### src/rtl/lsu_pkg.sv
// ---------------------------------------------------------------------------
// lsu_pkg
// Shared definitions for the RV32I load/store unit.
//   - funct3 encodings for loads (F3_LB..F3_LHU) and stores (F3_SB..F3_SW)
//   - lsu_state_t : FSM state encoding
//   - is_misaligned() : alignment check for a width/offset pair
//   - is_illegal()    : funct3 legality check for loads and stores
// ---------------------------------------------------------------------------
package lsu_pkg;

    localparam int MEM_AW = 30;  // RAM word address width

    localparam logic [2:0] F3_LB  = 3'b000;
    localparam logic [2:0] F3_LH  = 3'b001;
    localparam logic [2:0] F3_LW  = 3'b010;
    localparam logic [2:0] F3_LBU = 3'b100;
    localparam logic [2:0] F3_LHU = 3'b101;

    localparam logic [2:0] F3_SB  = 3'b000;
    localparam logic [2:0] F3_SH  = 3'b001;
    localparam logic [2:0] F3_SW  = 3'b010;

    typedef enum logic [1:0] {
        IDLE   = 2'd0,
        ACCESS = 2'd1,
        RDWAIT = 2'd2,
        RESP   = 2'd3
    } lsu_state_t;

    // Halfwords must sit on an even byte, words on a word boundary.
    // funct3[1:0] carries the width for both signed and unsigned loads.
    function automatic logic is_misaligned(input logic [2:0] funct3, input logic [1:0] off);
        logic mis;
        mis = 1'b0;
        case (funct3[1:0])
            2'b01:   mis = off[0];
            2'b10:   mis = (off != 2'b00);
            default: mis = 1'b0;
        endcase
        return mis;
    endfunction

    function automatic logic is_illegal(input logic we, input logic [2:0] funct3);
        logic ill;
        if (we) begin
            ill = !((funct3 == F3_SB) || (funct3 == F3_SH) || (funct3 == F3_SW));
        end else begin
            ill = !((funct3 == F3_LB) || (funct3 == F3_LH) || (funct3 == F3_LW) ||
                    (funct3 == F3_LBU) || (funct3 == F3_LHU));
        end
        return ill;
    endfunction

endpackage

### src/rtl/lsu_if.sv
// ---------------------------------------------------------------------------
// lsu_req_if : execute-stage request/response channel of the LSU.
//   master = execute stage (drives req_*), slave = LSU (drives req_ready, resp_*)
// lsu_mem_if : data port of the dual-port RAM.
//   master = LSU (drives addr/wdata/byte_en/wr), slave = RAM (drives mem_rdata)
// ---------------------------------------------------------------------------
interface lsu_req_if;
    logic        req_valid;
    logic        req_ready;
    logic        req_we;
    logic [2:0]  req_funct3;
    logic [31:0] req_addr;
    logic [31:0] req_wdata;
    logic        resp_valid;
    logic [31:0] resp_rdata;
    logic        resp_err;

    modport master (
        output req_valid, req_we, req_funct3, req_addr, req_wdata,
        input  req_ready, resp_valid, resp_rdata, resp_err
    );

    modport slave (
        input  req_valid, req_we, req_funct3, req_addr, req_wdata,
        output req_ready, resp_valid, resp_rdata, resp_err
    );
endinterface

interface lsu_mem_if;
    logic [29:0] mem_addr;
    logic [31:0] mem_wdata;
    logic [3:0]  mem_byte_en;
    logic        mem_wr;
    logic [31:0] mem_rdata;

    modport master (
        output mem_addr, mem_wdata, mem_byte_en, mem_wr,
        input  mem_rdata
    );

    modport slave (
        input  mem_addr, mem_wdata, mem_byte_en, mem_wr,
        output mem_rdata
    );
endinterface

### src/rtl/lsu_align.sv
// ---------------------------------------------------------------------------
// lsu_align
// Purely combinational lane logic shared by the store and load paths.
//   funct3_i  : RV32I width/sign code
//   off_i     : byte offset within the word (addr[1:0])
//   st_data_i : right-aligned store data
//   ld_word_i : raw 32-bit word read from the RAM
//   byte_en_o : lane enables for the access
//   st_data_o : store data replicated across all lanes
//   ld_data_o : selected lane(s), sign- or zero-extended to 32 bits
// ---------------------------------------------------------------------------
module lsu_align
    import lsu_pkg::*;
(
    input  logic [2:0]  funct3_i,
    input  logic [1:0]  off_i,
    input  logic [31:0] st_data_i,
    input  logic [31:0] ld_word_i,
    output logic [3:0]  byte_en_o,
    output logic [31:0] st_data_o,
    output logic [31:0] ld_data_o
);

    logic [7:0]  ld_byte;
    logic [15:0] ld_half;

    // NOTE: every output of a combinational block gets a default first so no
    // path through the case statements can infer a latch.
    always_comb begin
        byte_en_o = 4'b1111;
        st_data_o = st_data_i;
        case (funct3_i[1:0])
            2'b00: begin
                byte_en_o = 4'b0001 << off_i;
                st_data_o = {4{st_data_i[7:0]}};
            end
            2'b01: begin
                byte_en_o = off_i[1] ? 4'b1100 : 4'b0011;
                st_data_o = {2{st_data_i[15:0]}};
            end
            default: begin
                byte_en_o = 4'b1111;
                st_data_o = st_data_i;
            end
        endcase
    end

    always_comb begin
        ld_byte = ld_word_i[7:0];
        case (off_i)
            2'd0: ld_byte = ld_word_i[7:0];
            2'd1: ld_byte = ld_word_i[15:8];
            2'd2: ld_byte = ld_word_i[23:16];
            2'd3: ld_byte = ld_word_i[31:24];
            default: ld_byte = ld_word_i[7:0];
        endcase
        ld_half = off_i[1] ? ld_word_i[31:16] : ld_word_i[15:0];

        ld_data_o = ld_word_i;
        case (funct3_i)
            F3_LB:   ld_data_o = {{24{ld_byte[7]}}, ld_byte};
            F3_LH:   ld_data_o = {{16{ld_half[15]}}, ld_half};
            F3_LBU:  ld_data_o = {24'd0, ld_byte};
            F3_LHU:  ld_data_o = {16'd0, ld_half};
            default: ld_data_o = ld_word_i;
        endcase
    end

endmodule

### src/rtl/load_store_unit.sv
// ---------------------------------------------------------------------------
// load_store_unit
// Data-side master of the dual-port RAM. Accepts one RV32I load/store per
// request, drives the RAM word address, lane enables and replicated write
// data, and returns the extended load result one cycle after the RAM's
// registered read. Misaligned or illegal ops are answered with resp_err and
// never touch memory.
//   clk : clock
//   rst : synchronous reset, active-high
//   req : lsu_req_if.slave  - request in, response out
//   mem : lsu_mem_if.master - RAM data port
// Latency accept->resp_valid: error 1, store 2, load 3 cycles.
// ---------------------------------------------------------------------------
module load_store_unit
    import lsu_pkg::*;
(
    input  logic       clk,
    input  logic       rst,
    lsu_req_if.slave   req,
    lsu_mem_if.master  mem
);

    lsu_state_t  state_q, state_d;
    logic [29:0] addr_q, addr_d;
    logic [31:0] wdata_q, wdata_d;
    logic [3:0]  be_q, be_d;
    logic        wr_q, wr_d;
    logic        resp_valid_q, resp_valid_d;
    logic        resp_err_q, resp_err_d;
    logic [31:0] rdata_q, rdata_d;
    logic [1:0]  off_q, off_d;
    logic [2:0]  f3_q, f3_d;
    logic        we_q, we_d;

    logic        idle;
    logic        accept;
    logic        req_bad;
    logic [2:0]  sel_f3;
    logic [1:0]  sel_off;
    logic [3:0]  al_be;
    logic [31:0] al_wdata;
    logic [31:0] al_rdata;

    assign idle    = (state_q == IDLE);
    assign accept  = req.req_valid && idle;
    assign req_bad = is_illegal(req.req_we, req.req_funct3) ||
                     is_misaligned(req.req_funct3, req.req_addr[1:0]);

    // The aligner sees the live request while idle (store lanes are built at
    // accept) and the latched op afterwards (load extraction in RDWAIT).
    assign sel_f3  = idle ? req.req_funct3    : f3_q;
    assign sel_off = idle ? req.req_addr[1:0] : off_q;

    lsu_align u_align (
        .funct3_i  (sel_f3),
        .off_i     (sel_off),
        .st_data_i (req.req_wdata),
        .ld_word_i (mem.mem_rdata),
        .byte_en_o (al_be),
        .st_data_o (al_wdata),
        .ld_data_o (al_rdata)
    );

    always_comb begin
        state_d      = state_q;
        addr_d       = addr_q;
        wdata_d      = wdata_q;
        be_d         = be_q;
        wr_d         = wr_q;
        resp_valid_d = resp_valid_q;
        resp_err_d   = resp_err_q;
        rdata_d      = rdata_q;
        off_d        = off_q;
        f3_d         = f3_q;
        we_d         = we_q;

        unique case (state_q)
            IDLE: begin
                if (accept) begin
                    off_d = req.req_addr[1:0];
                    f3_d  = req.req_funct3;
                    we_d  = req.req_we;
                    if (req_bad) begin
                        // Memory-side registers are left untouched.
                        resp_valid_d = 1'b1;
                        resp_err_d   = 1'b1;
                        rdata_d      = 32'd0;
                        state_d      = RESP;
                    end else begin
                        addr_d  = req.req_addr[31:2];
                        be_d    = al_be;
                        wdata_d = al_wdata;
                        wr_d    = req.req_we;
                        state_d = ACCESS;
                    end
                end
            end
            ACCESS: begin
                wr_d = 1'b0;
                if (we_q) begin
                    resp_valid_d = 1'b1;
                    resp_err_d   = 1'b0;
                    rdata_d      = 32'd0;
                    state_d      = RESP;
                end else begin
                    state_d = RDWAIT;
                end
            end
            RDWAIT: begin
                // mem_rdata now holds the word addressed during ACCESS.
                rdata_d      = al_rdata;
                resp_valid_d = 1'b1;
                resp_err_d   = 1'b0;
                state_d      = RESP;
            end
            RESP: begin
                // Dropping the lane enables freezes the RAM read register.
                resp_valid_d = 1'b0;
                resp_err_d   = 1'b0;
                be_d         = 4'b0000;
                wr_d         = 1'b0;
                state_d      = IDLE;
            end
            default: state_d = IDLE;
        endcase
    end

    // NOTE: state registers use non-blocking assignments so every flop
    // samples the values from before the edge, independent of block order.
    always_ff @(posedge clk) begin
        if (rst) begin
            state_q      <= IDLE;
            addr_q       <= '0;
            wdata_q      <= '0;
            be_q         <= '0;
            wr_q         <= 1'b0;
            resp_valid_q <= 1'b0;
            resp_err_q   <= 1'b0;
            rdata_q      <= '0;
            off_q        <= '0;
            f3_q         <= '0;
            we_q         <= 1'b0;
        end else begin
            state_q      <= state_d;
            addr_q       <= addr_d;
            wdata_q      <= wdata_d;
            be_q         <= be_d;
            wr_q         <= wr_d;
            resp_valid_q <= resp_valid_d;
            resp_err_q   <= resp_err_d;
            rdata_q      <= rdata_d;
            off_q        <= off_d;
            f3_q         <= f3_d;
            we_q         <= we_d;
        end
    end

    assign req.req_ready  = idle;
    assign req.resp_valid = resp_valid_q;
    assign req.resp_err   = resp_err_q;
    assign req.resp_rdata = rdata_q;

    assign mem.mem_addr    = addr_q;
    assign mem.mem_wdata   = wdata_q;
    assign mem.mem_byte_en = be_q;
    assign mem.mem_wr      = wr_q;

endmodule

### src/flat_wrapper.sv
// flat-port wrapper written by rule: the top's interface ports become plain ports
module load_store_unit_flat import lsu_pkg::*;
  (clk, rst, req_req_valid, req_req_we, req_req_funct3, req_req_addr, req_req_wdata, req_req_ready, req_resp_valid, req_resp_rdata, req_resp_err, mem_mem_addr, mem_mem_wdata, mem_mem_byte_en, mem_mem_wr, mem_mem_rdata);
  lsu_req_if req_i ();
  lsu_mem_if mem_i ();
  input  logic clk;
  input  logic rst;
  input wire logic [$bits(req_i.req_valid)-1:0] req_req_valid;
  input wire logic [$bits(req_i.req_we)-1:0] req_req_we;
  input wire logic [$bits(req_i.req_funct3)-1:0] req_req_funct3;
  input wire logic [$bits(req_i.req_addr)-1:0] req_req_addr;
  input wire logic [$bits(req_i.req_wdata)-1:0] req_req_wdata;
  output wire logic [$bits(req_i.req_ready)-1:0] req_req_ready;
  output wire logic [$bits(req_i.resp_valid)-1:0] req_resp_valid;
  output wire logic [$bits(req_i.resp_rdata)-1:0] req_resp_rdata;
  output wire logic [$bits(req_i.resp_err)-1:0] req_resp_err;
  output wire logic [$bits(mem_i.mem_addr)-1:0] mem_mem_addr;
  output wire logic [$bits(mem_i.mem_wdata)-1:0] mem_mem_wdata;
  output wire logic [$bits(mem_i.mem_byte_en)-1:0] mem_mem_byte_en;
  output wire logic [$bits(mem_i.mem_wr)-1:0] mem_mem_wr;
  input wire logic [$bits(mem_i.mem_rdata)-1:0] mem_mem_rdata;
  assign req_i.req_valid = req_req_valid;
  assign req_i.req_we = req_req_we;
  assign req_i.req_funct3 = req_req_funct3;
  assign req_i.req_addr = req_req_addr;
  assign req_i.req_wdata = req_req_wdata;
  assign req_req_ready = req_i.req_ready;
  assign req_resp_valid = req_i.resp_valid;
  assign req_resp_rdata = req_i.resp_rdata;
  assign req_resp_err = req_i.resp_err;
  assign mem_mem_addr = mem_i.mem_addr;
  assign mem_mem_wdata = mem_i.mem_wdata;
  assign mem_mem_byte_en = mem_i.mem_byte_en;
  assign mem_mem_wr = mem_i.mem_wr;
  assign mem_i.mem_rdata = mem_mem_rdata;
  load_store_unit u_core (.clk(clk), .rst(rst), .req(req_i), .mem(mem_i));
endmodule
### config.mk
export PLATFORM = asap7
export DESIGN_NAME = load_store_unit_flat
export DESIGN_NICKNAME = d
export VERILOG_FILES = /design/src/rtl/lsu_pkg.sv /design/src/rtl/lsu_if.sv /design/src/rtl/lsu_align.sv /design/src/rtl/load_store_unit.sv /design/src/flat_wrapper.sv
export SDC_FILE = /design/constraint.sdc
export NUM_CORES = 1
export LEC_CHECK = 0
export ABC_AREA = 1
export BUFFER_PORTS_ARGS = -buffer_cell BUFx2_ASAP7_75t_R
export CORE_ASPECT_RATIO = 1.5
export CORE_MARGIN = 1.2
export CORE_UTILIZATION = 50
export CORNER = BC
export DETAILED_ROUTE_END_ITERATION = 6
export HOLD_SLACK_MARGIN = 8.0
export PLACE_DENSITY = 0.77
export SLEW_MARGIN = 20
export SYNTH_ARGS = -nofsm -noshare
export SYNTH_HDL_FRONTEND = slang
export SYNTH_SLANG_ARGS = --single-unit
### constraint.sdc
# times in ps, capacitances in fF
create_clock -name clk -period 429 [get_ports clk]
set_clock_uncertainty 20 [all_clocks]
set_input_delay 128.7 -clock clk [delete_from_list [all_inputs] [get_ports clk]]
set_output_delay 128.7 -clock clk [all_outputs]
set_load 1 [all_outputs]
; ---- After elaboration in Yosys (flattened, before gate mapping)
; Index checks and enable logic that the tools add are counted.
[word_totals]
regBits = 109
out_inout_bits = 102
elab_cells = 88
[op_classes]
eq_ne = 20
shift = 1
mux = 30
bitwise = 1
n_reduce_logical = 25
[ops]
columns = op, count
row1 = case mux 32 bit (4 select lines), 1
row2 = two-way mux 32 bit, 3
row3 = case mux 32 bit (3 select lines), 1
row4 = case mux 32 bit (2 select lines), 1
row5 = case mux 8 bit (4 select lines), 1
row6 = two-way mux 16 bit, 1
row7 = case mux 4 bit (2 select lines), 2
row8 = "equality test 3 bit, second input constant", 4
row9 = two-way mux 4 bit, 3
row10 = AND reduction 3 bit, 4
row11 = "equality test 2 bit, second input constant", 5
row12 = "equality test 2 x 1 -> 1 bit, second input constant", 4
row13 = two-way mux 1 bit, 8
row14 = case mux 2 bit (4 select lines), 1
row15 = "equality test 3 x 1 -> 1 bit, second input constant", 2
row16 = logical NOT 2 bit, 3
row17 = logical NOT 3 bit, 2
row18 = two-way mux 2 bit, 3
row19 = "!= test 2 bit, second input constant", 3
row20 = nonzero test 2 bit, 3
row21 = logical OR 1 bit, 5
row22 = case mux 1 bit (2 select lines), 2
row23 = case mux 1 bit (4 select lines), 1
row24 = AND reduction 4 bit, 1
row25 = 11 further kinds, 13

; ---- Depth between registers and ports, before layout
; Gate-level depths: netlist of the first run.
[depth]
ltp_word = 11
mapped_depth = 11
depth_no_buf = 9

; ---- By module
; From an unflattened synthesis of the first run, not the netlist that was laid out.
[unflattened]
cells_unflattened = 897
hier_area_um2 = 104.684
[by_module_without_submodules]
columns = module, instances, cells_per_inst, area_per_inst_um2, seq_area_each_um2
row1 = load_store_unit, 1, 690, 82.421, 31.784
row2 = lsu_align, 1, 207, 22.264, 0.000

; ---- Worst setup path after synthesis of the first run
; Ideal clock, no wire load.
[synth_path]
path_kind = input to register
start = in req_req_funct3[1]
end = reg u_core.rdata_q[16], in the netlist u_core.req.resp_rdata[16]
arrival_ps = 283.3
t_required_ps = 395.1
setup_slack_ps = 111.8
cell_stages = 9
path_cell_list = NAND3x1 -> NAND2x1 -> INVx2 -> NAND2x2 -> OR2x2 -> OAI21x1 -> BUFx6f -> OAI21x1 -> AOI21x1
[synth_between]
elab_chain_cells = 10
elab_cells_between_ends = 25
classes_between = 10 x eq/ne / 5 x mux / 10 x reduce/logical
[synth_rtl]
columns = element, line_no
row1 = from (decl), flat_wrapper.sv:10  ; input wire logic [$bits(req_i.req_funct3)-1:0] req_req_funct3;
row2 = equality test 3 x 1 -> 1 bit / logical NOT 3 bit (equally long branches), "lsu_pkg.sv:46, lsu_pkg.sv:48"
row3 = logical OR 1 bit (2 in series), "lsu_pkg.sv:46, lsu_pkg.sv:48"
row4 = logical OR 1 bit, lsu_pkg.sv:48  ; ill = !((funct3 == F3_LB) || (funct3 == F3_LH) || (funct3 == F3_LW) ||
row5 = logical OR 1 bit, lsu_pkg.sv:49  ; (funct3 == F3_LBU) || (funct3 == F3_LHU));
row6 = logical NOT 1 bit, lsu_pkg.sv:48
row7 = two-way mux 1 bit, lsu_pkg.sv:45  ; if (we) begin
row8 = logical OR 1 bit, load_store_unit.sv:46  ; assign req_bad = is_illegal(req.req_we, req.req_funct3) ||
row9 = != test 2 bit (no line), -
row10 = AND reduction 4 bit (no line), -
row11 = to (signal assigned), load_store_unit.sv:151  ; rdata_q <= rdata_d;
row12 = to (decl), load_store_unit.sv:30  ; logic [31:0] rdata_q, rdata_d;
; Parallel ways exist; a longest one is shown, timed or not.
; A chain may end at the register's enable or synchronous reset.

; ---- Worst setup path in the final report of the first run
[layout_path]
start = reg u_core.state_q[1]
end = out req_req_ready
[layout_between]
elab_chain_cells = 1
[layout_rtl]
columns = element, line_no
row1 = from (decl), load_store_unit.sv:23  ; lsu_state_t state_q, state_d;
row2 = from (signal assigned), load_store_unit.sv:144  ; state_q <= state_d;
row3 = logical NOT 2 bit, load_store_unit.sv:44  ; assign idle = (state_q == IDLE);
row4 = to (decl), flat_wrapper.sv:13  ; output wire logic [$bits(req_i.req_ready)-1:0] req_req_ready;
; No other way between the ends.

==> results.yml, run 1 <==
outcome:
  status: "finished clean"
clocking:
  clock_path_buffers: 2
  cts_tree: "done"
  cts-root-buf: "BUFx4"
  post_cts_resized: 0
  htreeDepth: 3
  post-cts-setup-buffers: 0
  hold_buffers: 0
  clk_pin_slew_ps: 27
  clock-sinks: 109
  clk_latency_ps: 51
  numCtsBuffers: 9
timing:
  slew_headroom_pct: 25.8
  rsz0062_at_grt: "no"
  setup_viol: 0
  fmax_mhz: 2840
  slew_violations: 0
  hold_viol: 0
  tns_ps: 0
  period_needed_ps: 353
  fin_crit_sh_pct: 82.2
  worst_pin_slew_ps: 237
grt:
  grt_usage_pct: 10.1
  grt_max_degree: 68
  grt_pass1_vias: 6441
  grt_remaining_overflow: 0
  grt_pass1_wl_um: 3240
worst_setup_path:
  crit_fanout: 10
  crit_slowest_cell: "DFFHQNx1"
  worstSetupEndpointType: "primary output"
  critical_path_class: "flip-flop to primary output"
  worstRegToRegCells: 9
  r2r_end: "u_core.mem.mem_byte_en[3]"
  cp_cell_sequence: "NAND2x2 > INVx4 > BUFx2"
  critPathArrivalTime_ps: 204
  cp-start-kind: "flip-flop"
  required_ps: 280
  rr_startpoint: "u_core.state_q[1]"
  critPathMaxStageDelay_ps: 75
  r2r_slack_ps: 84
pwr:
  vdd_ir_drop_max_mv: 3.64
  p_leak_nw: 63.9
  cellPowerDensity_mw_per_mm2: 10400
drt:
  drt_iter0_drc: 110
  avgRoutedWirePerCell_um: 1.94
  drt_first_pass_iters: 4
  drt_wl_total_um: 2030
  drc: 0
  wl_m4_um: 216
  wl_m3_um: 993
  vias_per_cell: 6.35
  drt-m2-wl_um: 694
  drtAntennaViolNets: 0
  vias: 6659
  top_layer: "M5"
synthesis:
  yosys_warnings: 1
  syn_area_um2: 87.1
  synth_area_leaders: "DFFHQNx1, OA21x2, AOI21x1"
  seq_area_frac_synth_pct: 36.5
  synth_top_area_share_pct: 36.5
  postSynthAreaPerCell_um2: 0.117
  ys_seq_elements: 109
  synth_nets: 845
  synth_top_area_cell: "DFFHQNx1"
  syn_inst: 742
  ys_types: 23
placement:
  dp_hpwl_um: 1570
  place_congestion: 0.560
  dp.cells: 1033
  port_buffers: 204
die:
  initial_utilization_pct: 51.2
  top_level_ports: 205
  num_rows: 59
  die_y_um: 18.6
  design.die.area_um2: 245
  coreArea_um2: 170
  die_w_um: 13.2
layout:
  diodes: 0
  finalNonFillerCells: 1049
  final_common_cell: "BUFx2"
  mostFrequentLayoutCells: "BUFx2, INVx1, DFFHQNx1"
  drive_above_1_share_pct: 38.9
  fin_nets: 1029
  area_growth_pct: 20.5
hold_path:
  hp-class: "flip-flop to flip-flop"
  holdCritStartpoint: "u_core.f3_q[2]"
  whs_path_depth: 1
  whs_endpoint: "u_core.f3_q[2]"
flow_run:
  cap_violations: 0
[cells in the mapped netlist]
master	n
INVx1	152
DFFHQNx1	109
OA21x2	96
AOI21x1	82
OAI21x1	76
NAND2x1	52
AO21x1	50
NOR2x1	42
BUFx2	33
AND2x2	17
OA211x2	9
BUFx3	6
BUFx6f	3
NAND2x2	3
NAND3x1	3
AND3x1	2
AND4x1	1
AO22x1	1
BUFx12f	1
INVx2	1
INVx4	1
NOR3x1	1
OR2x2	1
[worst max path at each step]
stage | from | to | slack [ps]
6_report | u_core.state_q[1] | req_req_ready | 76
5_1_grt | u_core.state_q[1] | req_req_ready | 68
4_1_cts | u_core.state_q[1] | req_req_ready | 75
3_5_place_dp | req_req_addr[0] | u_core.mem.mem_byte_en[3] | 74
3_3_place_gp | req_req_addr[0] | u_core.mem.mem_byte_en[2] | 75
2_1_floorplan | req_req_funct3[1] | u_core.req.resp_rdata[16] | 112
[per-stage QoR]
| step | worst slack (ps) | cell area [um^2] | util [%] | power [W] | hold slack, ps |
|---|---|---|---|---|---|
| after floorplan | 112 | 87.1 | - | 0.000806 | 14.0 |
| after global placement | 75.3 | 103 | 60.6 | 0.000889 | 15.7 |
| after detailed placement | 73.8 | 103 | 60.6 | 0.000891 | 15.6 |
| after CTS | 75.1 | 105 | 61.7 | 0.00110 | 16.5 |
| after global routing | 68.3 | 105 | 61.7 | 0.00113 | 19.7 |
| final | 76.3 | 105 | 61.7 | 0.00110 | 16.5 |
[cell type report]
cell class | count | area [um^2]
clock buffers | 9 | 0.919
clock inverters | 7 | 0.816
fillers | 1013 | 65.3
inverters | 154 | 6.81
multi-input cells | 436 | 45.0
flip-flops and latches | 109 | 31.8
well taps | 118 | 3.44
repair buffers | 216 | 16.3
[sequential cells by signal, summed over array words and instances (netlist names)]
name and count:
u_core.off_q 2, u_core.req.resp_rdata 32, u_core.req.resp_err 1, u_core.state_q 2, u_core.mem.mem_wr 1, u_core.mem.mem_wdata 32, u_core.mem.mem_byte_en 4, u_core.req.resp_valid 1
u_core.we_q 1, u_core.mem.mem_addr 30, u_core.f3_q 3
[report_power, final]
group          internal, W  switching (W)
clock network    0.0000674       0.000154
registers         0.000435      0.0000181
logic             0.000169       0.000252
total             0.000672       0.000424
[logic make-up after synthesis]
logic type / share of synthesized area [%]
flops: 36.5
simple gates: 12.8
buf+inv: 12.0
compound gates: 38.8
[critical path: cells and delay by family, from the launching register on]
| kind | cells | cell delay, ps |
|---|---|---|
| flops | 1 | 75 |
| simple gates | 1 | 47 |
| buf+inv | 2 | 28 |
[per-layer routing]
| metal | vias up | global-route usage (%) |
|---|---|---|
| M6 | 0 | 0 |
| M3 | 349 | 20.4 |
| M4 | 104 | 5.01 |
| M7 | - | 0 |
| M5 | 0 | 4.12 |
| M2 | 3474 | 20.1 |
| M1 | 2732 | - |
Note: power is estimated with default switching activity, not from simulation.
==> inputs of run 2 (changes only) <==
- clock period: 429 -> 330 ps (I/O delays scaled with it)
==> results.yml, run 2 (same netlist as run 1, synthesis figures left out) <==
drt:
  drt_first_pass_iters: 4
  drt_wl_total_um: 2060
  vias: 6740
  vias_per_cell: 6.35
  drtAntennaViolNets: 0
  wl_m4_um: 222
  avgRoutedWirePerCell_um: 1.94
  drt-m2-wl_um: 696
  drc: 0
  wl_m3_um: 1030
  drt_iter0_drc: 98
timing:
  rsz0062_at_grt: "no"
  worst_pin_slew_ps: 195
  tns_ps: 0
  period_needed_ps: 278
  fmax_mhz: 3600
  hold_viol: 0
  holdWs_ps: 15.7
  slew_headroom_pct: 38.9
  fin_crit_sh_pct: 84.1
  slew_violations: 0
  setup_viol: 0
clocking:
  htreeDepth: 3
  numCtsBuffers: 9
  hold_buffers: 0
  post_cts_resized: 0
  cts_tree: "done"
  clk_pin_slew_ps: 27
  clock_path_buffers: 2
  clk_latency_ps: 52
  clock-sinks: 109
  post-cts-setup-buffers: 0
  cts-root-buf: "BUFx4"
layout:
  final_common_cell: "BUFx2"
  finalNonFillerCells: 1061
  drive_above_1_share_pct: 39.7
  mostFrequentLayoutCells: "BUFx2, INVx1, DFFHQNx1"
  area_growth_pct: 22.2
  fin_nets: 1041
  diodes: 0
hold_path:
  whs_path_depth: 1
  hp-class: "flip-flop to flip-flop"
  whs_endpoint: "u_core.f3_q[2]"
  holdCritStartpoint: "u_core.f3_q[2]"
grt:
  grt_remaining_overflow: 0
  grt_pass1_vias: 6553
  grt_usage_pct: 10.1
  grt_pass1_wl_um: 3230
  grt_max_degree: 67
flow_run:
  cap_violations: 0
placement:
  dp.cells: 1045
  place_congestion: 0.553
  dp_hpwl_um: 1620
  port_buffers: 204
die:
  top_level_ports: 205
  initial_utilization_pct: 51.2
  design.die.area_um2: 245
  die_y_um: 18.6
  die_w_um: 13.2
  num_rows: 59
  coreArea_um2: 170
worst_setup_path:
  crit_fanout: 10
  rr_startpoint: "u_core.state_q[0]"
  worstSetupEndpointType: "primary output"
  r2r_end: "u_core.req.resp_rdata[0]"
  worstRegToRegCells: 10
  critical_path_class: "flip-flop to primary output"
  required_ps: 211
  cp-start-kind: "flip-flop"
  critPathArrivalTime_ps: 159
  r2r_slack_ps: 56
pwr:
  cellPowerDensity_mw_per_mm2: 13500
  p_leak_nw: 64.9
  vdd_ir_drop_max_mv: 5.17
outcome:
  status: "finished clean"
==> run 2: cell types whose count changed in the layout (fill, tap and decap cells not counted) <==
cell / change
BUFx3: +12
INVx6: -1
BUFx4f: +1
CKINVDCx5p33: +1
INVx8: -1
CKINVDCx8: +1
INVx3: -1
==> run 2: area by class of cell <==
class | count | area [um^2]
fill | 944 | 63.8
inverter | 154 | 6.81
sequential | 109 | 31.8
timing repair buffer | 228 | 17.3
multi-input combinational | 436 | 45.0
tap | 118 | 3.44
clock buffer | 10 | 1.04
clock inverter | 6 | 1.12
==> run 2: report_power, final <==
part | switching [W] | total, W | internal (W) | leakage, nW
clock | 0.000197 | 0.000290 | 0.0000935 | 1.41
combinational | 0.000337 | 0.000563 | 0.000226 | 45.7
sequential | 0.0000180 | 0.000584 | 0.000566 | 17.8
==> run 2: critical path, cell delays in order (launching register included) <==
cell      delay (ps)
DFFHQNx1          47
NAND2x2           30
INVx4             11
BUFx2             17
==> run 2: routing by layer <==
| metal | GRT usage (%) | vias up | share of wire (%) |
|---|---|---|---|
| M1 | - | 2756 | - |
| M2 | 19.7 | 3463 | 34 |
| M3 | 21.3 | 417 | 50 |
| M4 | 4.48 | 104 | 11 |
| M5 | 3.69 | 0 | 5.3 |
| M6 | 0 | 0 | 0 |
| M7 | 0 | - | 0 |
==> run 2: how the worst max path moves through the flow <==
stage,slack (ps),endpoint,startpoint,cells past startpoint
floorplan,42,u_core.req.resp_rdata[16],req_req_funct3[1],9
global placement,28,u_core.mem.mem_byte_en[2],req_req_addr[0],10
detailed placement,27,u_core.req.resp_rdata[2],req_req_funct3[1],9
CTS,51,req_req_ready,u_core.state_q[1],3
global route,46,req_req_ready,u_core.state_q[1],3
finish,52,req_req_ready,u_core.state_q[1],3
==> run 2: stage by stage <==
step	total power, W	setup WS, ps	cell area [um^2]	utilization [%]
final	0.00144	52.4	107	62.5
after global placement	0.00117	27.6	104	61.3
after floorplan	0.00105	42.5	87.1	-
after CTS	0.00144	51.0	107	62.5
after global routing	0.00148	46.1	107	62.5
after detailed placement	0.00117	27.1	104	61.3
==> inputs of run 3 (changes only) <==
- CORE_UTILIZATION: 50 -> 48
- PLACE_DENSITY: 0.77 -> 0.78
- clock period: 330 -> 250 ps (I/O delays scaled with it)
==> results.yml, run 3 (same netlist as run 1, synthesis figures left out) <==
outcome:
  status: "finished clean"
drt:
  drtAntennaViolNets: 0
  vias: 6763
  drt_iter0_drc: 97
  avgRoutedWirePerCell_um: 1.88
  drc: 0
  drt_wl_total_um: 2040
  drt_first_pass_iters: 4
  vias_per_cell: 6.21
layout:
  mostFrequentLayoutCells: "BUFx2, INVx1, DFFHQNx1"
  ff_latch_area_um2: 31.8
  multi_input_area_um2: 45.2
  diodes: 0
  fin_nets: 1067
  area_growth_pct: 26.7
  fillCellCount: 998
  final_common_cell: "BUFx2"
  drive_above_1_share_pct: 41.5
clocking:
  cts_tree: "done"
  clock_path_buffers: 2
  hold_buffers: 0
  clk_latency_ps: 52
  htreeDepth: 3
  cts-root-buf: "BUFx4"
  clk_pin_slew_ps: 32
  numCtsBuffers: 9
  clock-sinks: 109
worst_setup_path:
  critical_path_class: "flip-flop to flip-flop"
  crit_fanout: 33
  r2r_slack_ps: 7
  worstRegToRegCells: 8
  required_ps: 269
  cp-start-kind: "flip-flop"
  r2r_end: "u_core.req.resp_rdata[22]"
  rr_startpoint: "u_core.state_q[0]"
  critPathArrivalTime_ps: 262
  worstSetupEndpointType: "flip-flop"
pwr:
  p_seq_share_pct: 39.0
  p_leak_nw: 68.3
  p_sw_w: 0.000762
  clkPwrFrac_pct: 20.7
  p_sw_share_pct: 38.6
  vdd_ir_drop_max_mv: 6.27
  combPwrFrac_pct: 40.4
  intPower_w: 0.00121
  cellPowerDensity_mw_per_mm2: 17900
grt:
  grt_max_degree: 67
  grt_pass1_wl_um: 3200
  grt_usage_pct: 9.67
  grt_pass1_vias: 6540
  grt_remaining_overflow: 0
die:
  design.die.area_um2: 253
  num_rows: 60
  die_y_um: 18.9
  die_w_um: 13.4
  top_level_ports: 205
  coreArea_um2: 177
  initial_utilization_pct: 49.3
timing:
  fmax_mhz: 4110
  worst_pin_slew_ps: 130
  tns_ps: 0
  period_needed_ps: 243
  postLayoutSetupSlackWorst_ps: 6.62
  setup_viol: 0
  slew_violations: 0
  fin_crit_sh_pct: 97.4
  slew_headroom_pct: 59.4
  hold_viol: 0
hold_path:
  hp-class: "input pin to flip-flop"
  holdCritStartpoint: "req_req_addr[3]"
  whs_endpoint: "u_core.mem.mem_addr[1]"
  whs_path_depth: 2
flow_run:
  cap_violations: 0
placement:
  port_buffers: 204
  place_congestion: 0.567
  dp_worst_setup_slack_ps: -11.2
  dp_hpwl_um: 1610
-- run 3: power groups by stage --
stage | logic (W) | clock network (W) | registers [W]
6_report | 0.000797 | 0.000408 | 0.000770
3_5_place_dp | 0.000794 | 0 | 0.000798
2_1_floorplan | 0.000591 | 0 | 0.000794
3_3_place_gp | 0.000790 | 0 | 0.000797
4_1_cts | 0.000798 | 0.000412 | 0.000771
5_1_grt | 0.000835 | 0.000431 | 0.000772
-- run 3: how the worst max path moves through the flow --
stage	startpoint	endpoint	slack [ps]	depth (start not counted)
after CTS	u_core.state_q[1]	u_core.req.resp_rdata[1]	4	11
after global routing	u_core.state_q[0]	u_core.req.resp_rdata[17]	-0.1	11
after global placement	req_req_funct3[0]	u_core.req.resp_valid	-10	10
after floorplan	u_core.state_q[1]	u_core.req.resp_rdata[16]	-1	10
final	u_core.state_q[0]	u_core.req.resp_rdata[22]	7	8
after detailed placement	req_req_funct3[0]	u_core.req.resp_valid	-11	10
-- run 3: area by class of cell --
class	count	share of cell area, %
clock inverter	7	1.76
inverter	154	6.18
sequential	109	28.8
tap	120	3.17
timing repair buffer	254	18.3
clock buffer	9	0.832
multi-input combinational	436	40.9
-- run 3: repair_timing --
action,CTS,global route
resized for setup,0,1
endpoints found under the setup margin,1,9
setup buffers,1,2
pin swaps,1,0
-- run 3: critical path, cell delays in order, from the launching register on --
cell	delay, ps
DFFHQNx1	43
BUFx3	26
INVx1	14
AND3x1	29
NOR2x1	13
INVx1	10
BUFx6f	22
OAI21x1	14
AOI21x1	10
-- run 3: per-layer routing --
| layer | part of all wire [%] | routed length [um] | GRT usage (%) |
|---|---|---|---|
| M2 | 34 | 703 | 19.2 |
| M3 | 50 | 1020 | 19.7 |
| M4 | 10 | 213 | 4.41 |
| M5 | 5.4 | 111 | 3.99 |
| M6 | 0 | 0 | 0 |
| M7 | 0 | 0 | 0 |
-- run 3: metrics by stage --
| stage | std cells | hold WS (ps) | cell area, um^2 | utilization, % | total power, W |
|---|---|---|---|---|---|
| global route | 1089 | 8.65 | 110 | 62.5 | 0.00204 |
| CTS | 1087 | 12.1 | 110 | 62.3 | 0.00198 |
| global placement | 1070 | 15.3 | 107 | 60.6 | 0.00159 |
| floorplan | 742 | 14.0 | 87.4 | - | 0.00139 |
| finish | 1089 | 11.7 | 110 | 62.5 | 0.00197 |
| detailed placement | 1070 | 15.2 | 107 | 60.6 | 0.00159 |
